File: config.mk
export PLATFORM = ihp-sg13g2
export DESIGN_NAME = carry_chain_seq
export DESIGN_NICKNAME = d
export VERILOG_FILES = /design/src/rtl/dsp_pkg.sv /design/src/rtl/add_word_cy.sv /design/src/rtl/carry_chain_seq.sv
export SDC_FILE = /design/constraint.sdc
export NUM_CORES = 1
export LEC_CHECK = 0
export BUFFER_PORTS_ARGS = -buffer_cell sg13g2_buf_4
export CAP_MARGIN = 20
export CELL_PAD_IN_SITES_DETAIL_PLACEMENT = 0
export CELL_PAD_IN_SITES_GLOBAL_PLACEMENT = 1
export CORE_ASPECT_RATIO = 0.7
export CORE_MARGIN = 35
export CORE_UTILIZATION = 39
export DETAILED_ROUTE_END_ITERATION = 16
export PLACE_DENSITY_LB_ADDON = 0.12
export SYNTH_ARGS = -nofsm -noshare
export SYNTH_HDL_FRONTEND = slang
export SYNTH_SLANG_ARGS = --single-unit
File: constraint.sdc
create_clock -name clk -period 2.7 [get_ports clk]
set_input_delay 0.27 -clock clk [delete_from_list [all_inputs] [get_ports clk]]
set_output_delay 0.27 -clock clk [all_outputs]
set_load 0.005 [all_outputs]
File: src/rtl/dsp_pkg.sv
// Shared DSP datapath types: sequencer state encoding and default word width.
package dsp_pkg;

   typedef enum logic [1:0] {
      IDLE  = 2'd0,
      RUN   = 2'd1,
      DRAIN = 2'd2
   } state_t;

   localparam int DEFAULT_WIDTH = 48;

endpackage

File: src/rtl/add_word_cy.sv
// One word of the carry chain: a + b + cin, with the carry-out as the extra top bit.
module add_word_cy
   import dsp_pkg::*;
#(
   parameter int WIDTH = DEFAULT_WIDTH
) (
   input  logic [WIDTH-1:0] a,
   input  logic [WIDTH-1:0] b,
   input  logic             cin,
   output logic [WIDTH-1:0] s,
   output logic             cout
);

   // Kept separate so the post-adder primitive can later replace it.
   assign {cout, s} = {1'b0, a} + {1'b0, b} + {{WIDTH{1'b0}}, cin};

endmodule

File: src/rtl/carry_chain_seq.sv
// Multi-word adder sequencer: adds NWORDS operand words LS-first, feeding each
// registered carry-out back into the next word, behind a single-entry output buffer.
module carry_chain_seq
   import dsp_pkg::*;
#(
   parameter int WIDTH  = DEFAULT_WIDTH,
   parameter int NWORDS = 4
) (
   input  logic             clk,
   input  logic             rst_n,
   input  logic             start,
   input  logic             cin_init,
   input  logic             in_valid,
   output logic             in_ready,
   input  logic [WIDTH-1:0] a,
   input  logic [WIDTH-1:0] b,
   output logic             out_valid,
   input  logic             out_ready,
   output logic [WIDTH-1:0] sum,
   output logic             carryout,
   output logic             carryoutf,
   output logic             busy,
   output logic             done
);

   localparam int CNT_W = $clog2(NWORDS) + 1;
   localparam logic [CNT_W-1:0] LAST_WORD = CNT_W'(NWORDS - 1);

   state_t           state;
   logic             carry_reg;
   logic [CNT_W-1:0] word_cnt;
   logic [WIDTH-1:0] word_sum;
   logic             word_cout;
   logic             accept;

   add_word_cy #(.WIDTH(WIDTH)) u_add (
      .a    (a),
      .b    (b),
      .cin  (carry_reg),
      .s    (word_sum),
      .cout (word_cout)
   );

   // A new word may enter only when the output slot is empty or drains this cycle.
   assign in_ready = (state == RUN) && (!out_valid || out_ready);
   assign accept   = in_valid && in_ready;
   assign busy     = (state != IDLE);

   always_ff @(posedge clk or negedge rst_n) begin
      if (!rst_n) begin
         state     <= IDLE;
         carry_reg <= 1'b0;
         word_cnt  <= '0;
         sum       <= '0;
         carryout  <= 1'b0;
         carryoutf <= 1'b0;
         out_valid <= 1'b0;
         done      <= 1'b0;
      end else begin
         done <= 1'b0;
         unique case (state)
            IDLE: begin
               if (start) begin
                  carry_reg <= cin_init;
                  word_cnt  <= '0;
                  state     <= RUN;
               end
            end
            RUN: begin
               if (accept) begin
                  sum       <= word_sum;
                  carryout  <= word_cout;
                  carry_reg <= word_cout;
                  out_valid <= 1'b1;
                  word_cnt  <= word_cnt + 1'b1;
                  if (word_cnt == LAST_WORD) begin
                     carryoutf <= word_cout;
                     state     <= DRAIN;
                  end
               end else if (out_ready) begin
                  out_valid <= 1'b0;
               end
            end
            DRAIN: begin
               if (out_valid && out_ready) begin
                  out_valid <= 1'b0;
                  done      <= 1'b1;
                  state     <= IDLE;
               end
            end
            default: state <= IDLE;
         endcase
      end
   end

endmodule

==> metrics.cfg, run 1 <==
[outcome]
outcome=finished, violations left
failed_checks=max-fanout violations

[job]
maxCapViolations=0

[critical_path]
ff2ff_path_depth=13
crit_arrival_ns=2.55
cp_max_fo=6
timing_worst_setup_path_type=reg2reg
crit_path_end_kind=flop
critPathLaunchType=flop
required_ns=2.87

[global_route]
grt_remaining_overflow=0
gr-usage-all-layers_pct=6.79
grt_pass1_wl_um=40800
antenna_found_initial=0
grt_max_degree=17
grt_pass1_vias=5902

[timing]
relSlewSlack_pct=85.4
fin_skew_ns=0.0105
worst_pin_slew_ns=0.366
period_minus_slack_ns=2.38
fin_setup_tns_ns=0
rsz0062_at_grt=false
fmax_ghz=0.420
hold_viol_final=0
drv_fanout=1
drv_slew=0
fin_crit_sh_pct=88.2
setup_violations=0

[cells_and_area]
antenna_cells=0
utilization_pct=51.8
fin_area_um2=12500
area_delta_synth_final_pct=29.3
largest_register_ffs=48
regMostFlops=sum
layout-drive-gt1-share_pct=19.7
top_regs=sum: 48 flops, word_cnt: 3 flops, state: 2 flops
fin_nets=1010

[floorplan]
io_pins=156
dieArea_um2=52200
num_rows=34
taps=0
die_y_um=202
core_um2=24200
die_w_um=258
start_util_pct=40.1

[detailed_routing]
post_drt_wl_per_cell_um=29.6
wl_um=27000
drt_iter0_markers=269
ant_nets=0
drc=0
drtPass1Iterations=5
vias=5532
via_per_inst=6.07

[clock_tree]
ctsLongestPathBuffers=2
clk_latency_ns=0.29
post-cts-setup-buffer-count=0
cts-root-buf=buf_8
tritoncts=done
clock-sinks=58
postCtsHoldBufs=0
cts_buffers=17
cts_resized=0
h-tree-depth=4
clk_pin_slew_ns=0.03

[placed_design]
place_area_um2=11800
portBuffers=155
gp_congestion=0.546
hpwl_um=23100

[power_and_ir_drop]
p_leak_nw=814
peakVddDrop_uv=10300
pwr_density_cell_nw_per_um2=362

[logic_synthesis]
synthTopCellsByCount=o21ai_1, nand2_1, xnor2_1
yosys_most_used_dff=dfrbpq_1
avgSynthCellArea_um2=12.9
ys.warnings.count=1
syn-cell-area_um2=9700
synth_nets=854
synth_area_leader_cell=dfrbpq_1
synth-simple-area-share_pct=26.8
synthCells=752
yosysSeqAreaShare_pct=29.3
synth_compound_gate_area_share_pct=21.9
yosysTopAreaCellShare_pct=29.3
yosys-top-cells-area=dfrbpq_1, xnor2_1, o21ai_1, nand2_1, a21oi_1
yosysMostFrequentCell=o21ai_1
ys_ff_latch=58
synth_mux_area_share_pct=1.31
synth_xor_xnor_area_share_pct=13.9
synth_comb_area_leader=simple AND/OR/NAND/NOR gates
yosysUniqueCellTypes=35

[worst_hold_path]
hold_depth=3
min-delay-path-class=in2reg

-- layout make-up --
| cell class | count | area, um2 |
|---|---|---|
| fill | 1447 | 11600 |
| timing repair buffer | 194 | 2530 |
| sequential | 58 | 2840 |
| clock inverter | 6 | 32.7 |
| clock buffer | 17 | 749 |
| inverter | 34 | 185 |
| multi-input combinational | 603 | 6190 |
-- per-layer routing --
| metal | vias to the layer above | wire length (um) | GRT usage (%) |
|---|---|---|---|
| Metal5 | - | 0 | 0 |
| Metal3 | 74 | 13100 | 12.1 |
| Metal4 | 0 | 262 | 0 |
| Metal1 | 2941 | - | - |
| Metal2 | 2517 | 13600 | 15.3 |
-- metrics by stage --
step                      cells  total power [W]  setup slack, ns  hold WS (ns)
after CTS                   912          0.00461            0.290         0.107
after floorplan             752          0.00251            0.595         0.270
after global placement      889          0.00331            0.197         0.275
final                       912          0.00454            0.319         0.142
after detailed placement    889          0.00334           0.0801         0.280
after global routing        912          0.00480           0.0630         0.116
-- power breakdown --
group / internal [W] / switching (W)
combinational: 0.000753 / 0.000670
sequential: 0.00171 / 0.000160
clock: 0.000891 / 0.000352
-- kinds of logic (layout without fill, tap and decap cells) --
kind of cell / count (synthesis) / count (layout)
AOI/OAI and AO/OA: 208 / 208
xor gates and xnor gates: 93 / 93
buffers and inverters: 91 / 251
DFF: 58 / 58
muxes: 7 / 7
and+or+nand+nor: 295 / 295
-- final timing paths --
kind | end | start | slack [ns]
worst max-delay path | carryoutf | carry_reg | 0.32
worst min-delay path | done | out_ready | 0.14
worst max register to register | carryoutf | carry_reg | 0.32
worst min register to register | sum[42] | sum[42] | 0.29
max in group asynchronous | sum[13] | rst_n | 1.73
min in group asynchronous | sum[34] | rst_n | 0.20
-- layout by cell type, fill, tap and decap left out, types with 16 or more instances in the layout --
cell and instances:
a21o_1 25, a21oi_1 54, a221oi_1 18, a22oi_1 18, and2_1 17, buf_1 39
buf_16 16, buf_4 155, dfrbpq_1 58, inv_1 40, nand2_1 71, nand2b_1 18
nand3_1 30, nor2_1 54, nor2b_1 17, nor3_1 27, o21ai_1 91, or2_1 20
xnor2_1 63, xor2_1 30
-- critical path, cell delays in order, from the launching register on --
cell and delay, ns:
dfrbpq_1 0.21, o21ai_1 0.13, nand3_1 0.14, a221oi_1 0.24
or4_2 0.18, a21oi_2 0.08, nor4_1 0.26, or4_1 0.20
a221oi_1 0.14, nor2_1 0.15, a221oi_1 0.13, buf_1 0.16
o21ai_1 0.14, a22oi_1 0.08
Power figures use the tool's default switching activity.
==> run 2, diff against run 1 <==
--- a/config.mk
+++ b/config.mk
@@ -15,4 +15,5 @@
 export DETAILED_ROUTE_END_ITERATION = 16
 export PLACE_DENSITY_LB_ADDON = 0.12
+export SKIP_LAST_GASP = 1
 export SYNTH_ARGS = -nofsm -noshare
 export SYNTH_HDL_FRONTEND = slang
==> constraint.sdc (replaced) <==
create_clock -name clk -period 2.7 [get_ports clk]
set_input_delay 0 -clock clk [delete_from_list [all_inputs] [get_ports clk]]
set_output_delay 0 -clock clk [all_outputs]
set_load 0.005 [all_outputs]
==> metrics.cfg, run 2 (synthesized netlist as in run 1, its figures left out) <==
[outcome]
outcome=finished, violations left
failed_checks=max-fanout violations

[power_and_ir_drop]
peakVddDrop_uv=5400  ; -48%
swShare_pct=25.9  ; -0.20 points
intPower_w=0.00338  ; +0.82%
power_frac_comb_pct=31.8  ; +0.4 points
switchingPower_w=0.00118  ; -0.21%
power_frac_seq_pct=40.9  ; -0.3 points
pwr_density_cell_nw_per_um2=356  ; -1.7%
pwr-share-clk_pct=27.3  ; about the same
p_leak_nw=799  ; -1.8%

[floorplan]
io_pins=156  ; unchanged
die_y_um=202  ; unchanged
taps=0  ; unchanged
die_w_um=258  ; unchanged
dieArea_um2=52200  ; unchanged
start_util_pct=40.1  ; unchanged
core_um2=24200  ; unchanged
num_rows=34  ; unchanged

[cells_and_area]
top_regs=sum: 48 flops, word_cnt: 3 flops, state: 2 flops
multi_input_area_um2=6190  ; unchanged
fin_area_um2=12800  ; +2.3%
fillers=1419  ; -1.9%
final_cell_mix=buf_4, o21ai_1, nand2_1
regMostFlops=sum
area_delta_synth_final_pct=32.2
seq_area_um2=2840  ; unchanged
largest_register_ffs=48  ; unchanged
fin_nets=1027  ; +1.7%
final_common_cell=buf_4
layout-drive-gt1-share_pct=19.6  ; -0.15 points
antenna_cells=0  ; unchanged

[timing]
drv_slew=0  ; unchanged
worst_pin_slew_ns=0.344  ; -0.0223 ns
hold_viol_final=0  ; unchanged
setup_violations=0  ; unchanged
rsz0062_at_grt=false
fin_crit_sh_pct=89.8  ; +1.6 points
relSlewSlack_pct=86.3  ; +0.89 points
fmax_ghz=0.412  ; -1.8%
drv_fanout=1  ; unchanged
period_minus_slack_ns=2.42  ; +0.0442 ns
fin_setup_tns_ns=0  ; unchanged
fin_skew_ns=0.0118  ; +0.00136 ns

[global_route]
antenna_found_initial=0  ; unchanged
grt_pass1_vias=5858  ; -0.75%
gr-usage-all-layers_pct=6.73  ; -0.054 points
grt_max_degree=17  ; unchanged
grt_pass1_wl_um=40600  ; -0.49%
grt_remaining_overflow=0  ; unchanged

[clock_tree]
cts_buffers=17  ; unchanged
clk_pin_slew_ns=0.03  ; about the same
h-tree-depth=4  ; unchanged
ctsLongestPathBuffers=2  ; unchanged
tritoncts=done
clk_latency_ns=0.29  ; about the same
clock-sinks=58  ; unchanged
cts-root-buf=buf_8

[detailed_routing]
wl_metal4_um=435  ; +66%
via_per_inst=5.99  ; -1.2%
post_drt_wl_per_cell_um=29.2  ; -1.1%
wl_metal2_um=13600  ; about the same
wl_metal3_um=13100  ; -0.17%
drt_iter0_markers=277  ; +3.0%
vias=5567  ; +0.63%
ant_nets=0  ; unchanged
drtPass1Iterations=4  ; -1
drc=0  ; unchanged
wl_um=27200  ; +0.75%

[job]
maxCapViolations=0  ; unchanged

[placed_design]
gp_congestion=0.551  ; +0.82%
hpwl_um=23000  ; -0.56%
place_area_um2=11700  ; -0.19%
portBuffers=155  ; unchanged

[critical_path]
required_ns=2.87  ; about the same
timing_worst_setup_path_type=reg2reg
critical_path.cell_chain=o21ai_1 > nand3_1 > a221oi_1 > buf_1 > o21ai_1 > buf_4 > nand3_1 > a21oi_1 > a221oi_1 > a21oi_1 > a21oi_1 > or2_1 > a21o_1 > dlygate4sd3_1 > nand3_1
crit_arrival_ns=2.60  ; +0.05 ns
crit_family=compound AO/OA/AOI/OAI gates
crit_path_end_kind=flop
crit_buf_inv=3  ; +2
cp_max_fo=4  ; -2
critPathSlowestCell=dlygate4sd3_1
critPathLaunchType=flop
ff2ff_path_depth=15  ; +2
worst-path-stages=15  ; +2
cpPeakStageDelay_ns=0.36  ; +0.10 ns

[worst_hold_path]
min-delay-path-class=in2reg
hold_depth=4  ; +1

-- run 2: cell count changes in the layout (fill, tap and decap cells not counted) --
cell / previous run / this run
dlygate4sd3_1: 0 / 17
buf_1: 39 / 37
buf_2: 0 / 1
buf_4: 155 / 156
-- run 2: path summary, 6_finish.rpt --
kind                           start  slack, ns        to
hold / removal                 a[45]       0.02   sum[45]
max in group asynchronous      rst_n       1.56   sum[24]
setup / recovery           carry_reg       0.28   sum[32]
hold reg to reg               sum[3]       0.28    sum[3]
min in group asynchronous      rst_n       0.30  state[0]
setup reg to reg           carry_reg       0.28   sum[32]
-- run 2: through the flow --
stage	total power [W]	hold WS, ns	utilization [%]	worst slack, ns	cells
finish	0.00456	0.0195	53.0	0.275	929
global route	0.00483	0.00849	53.0	0.0541	929
CTS	0.00462	0.00101	52.9	0.208	926
detailed placement	0.00333	0.181	48.5	0.245	886
global placement	0.00331	0.172	48.5	0.318	886
floorplan	0.00251	0.0912	-	0.773	752
-- run 2: layout make-up --
cell class	instances	area share, %
Inverter	34	1.44
Clock inverter	6	0.255
Timing Repair Buffer	211	22.0
Clock buffer	17	5.84
Multi-Input combinational cell	603	48.3
Sequential cell	58	22.2
-- run 2: timing repair --
item                                    4_1_cts  5_1_grt
hold buffers                                 17        0
setup buffers                                 0        3
endpoints found under the setup margin        0        3
gates resized for setup                       0        0
hold endpoints to repair                     17        0
-- run 2: worst reg2reg max path, stage delays in order, from the launching register on --
cell	delay, ns
dfrbpq_1	0.20
o21ai_1	0.13
nand3_1	0.15
a221oi_1	0.23
buf_1	0.15
o21ai_1	0.08
buf_4	0.11
nand3_1	0.10
a21oi_1	0.10
a221oi_1	0.18
a21oi_1	0.16
a21oi_1	0.09
or2_1	0.13
a21o_1	0.09
dlygate4sd3_1	0.36
nand3_1	0.05
-- run 2: per-layer routing --
layer	vias to the layer above	share of wire [%]	track usage [%]
Metal1	2975	-	-
Metal4	2	1.6	0
Metal5	-	0.22	0
Metal3	84	48	11.9
Metal2	2506	50	15.3
-- run 2: power groups by stage --
stage,registers (W),logic [W],clock network [W]
floorplan,0.00184,0.000673,0
global placement,0.00187,0.00144,0
detailed placement,0.00188,0.00145,0
CTS,0.00187,0.00148,0.00126
global route,0.00190,0.00162,0.00130
finish,0.00187,0.00145,0.00124
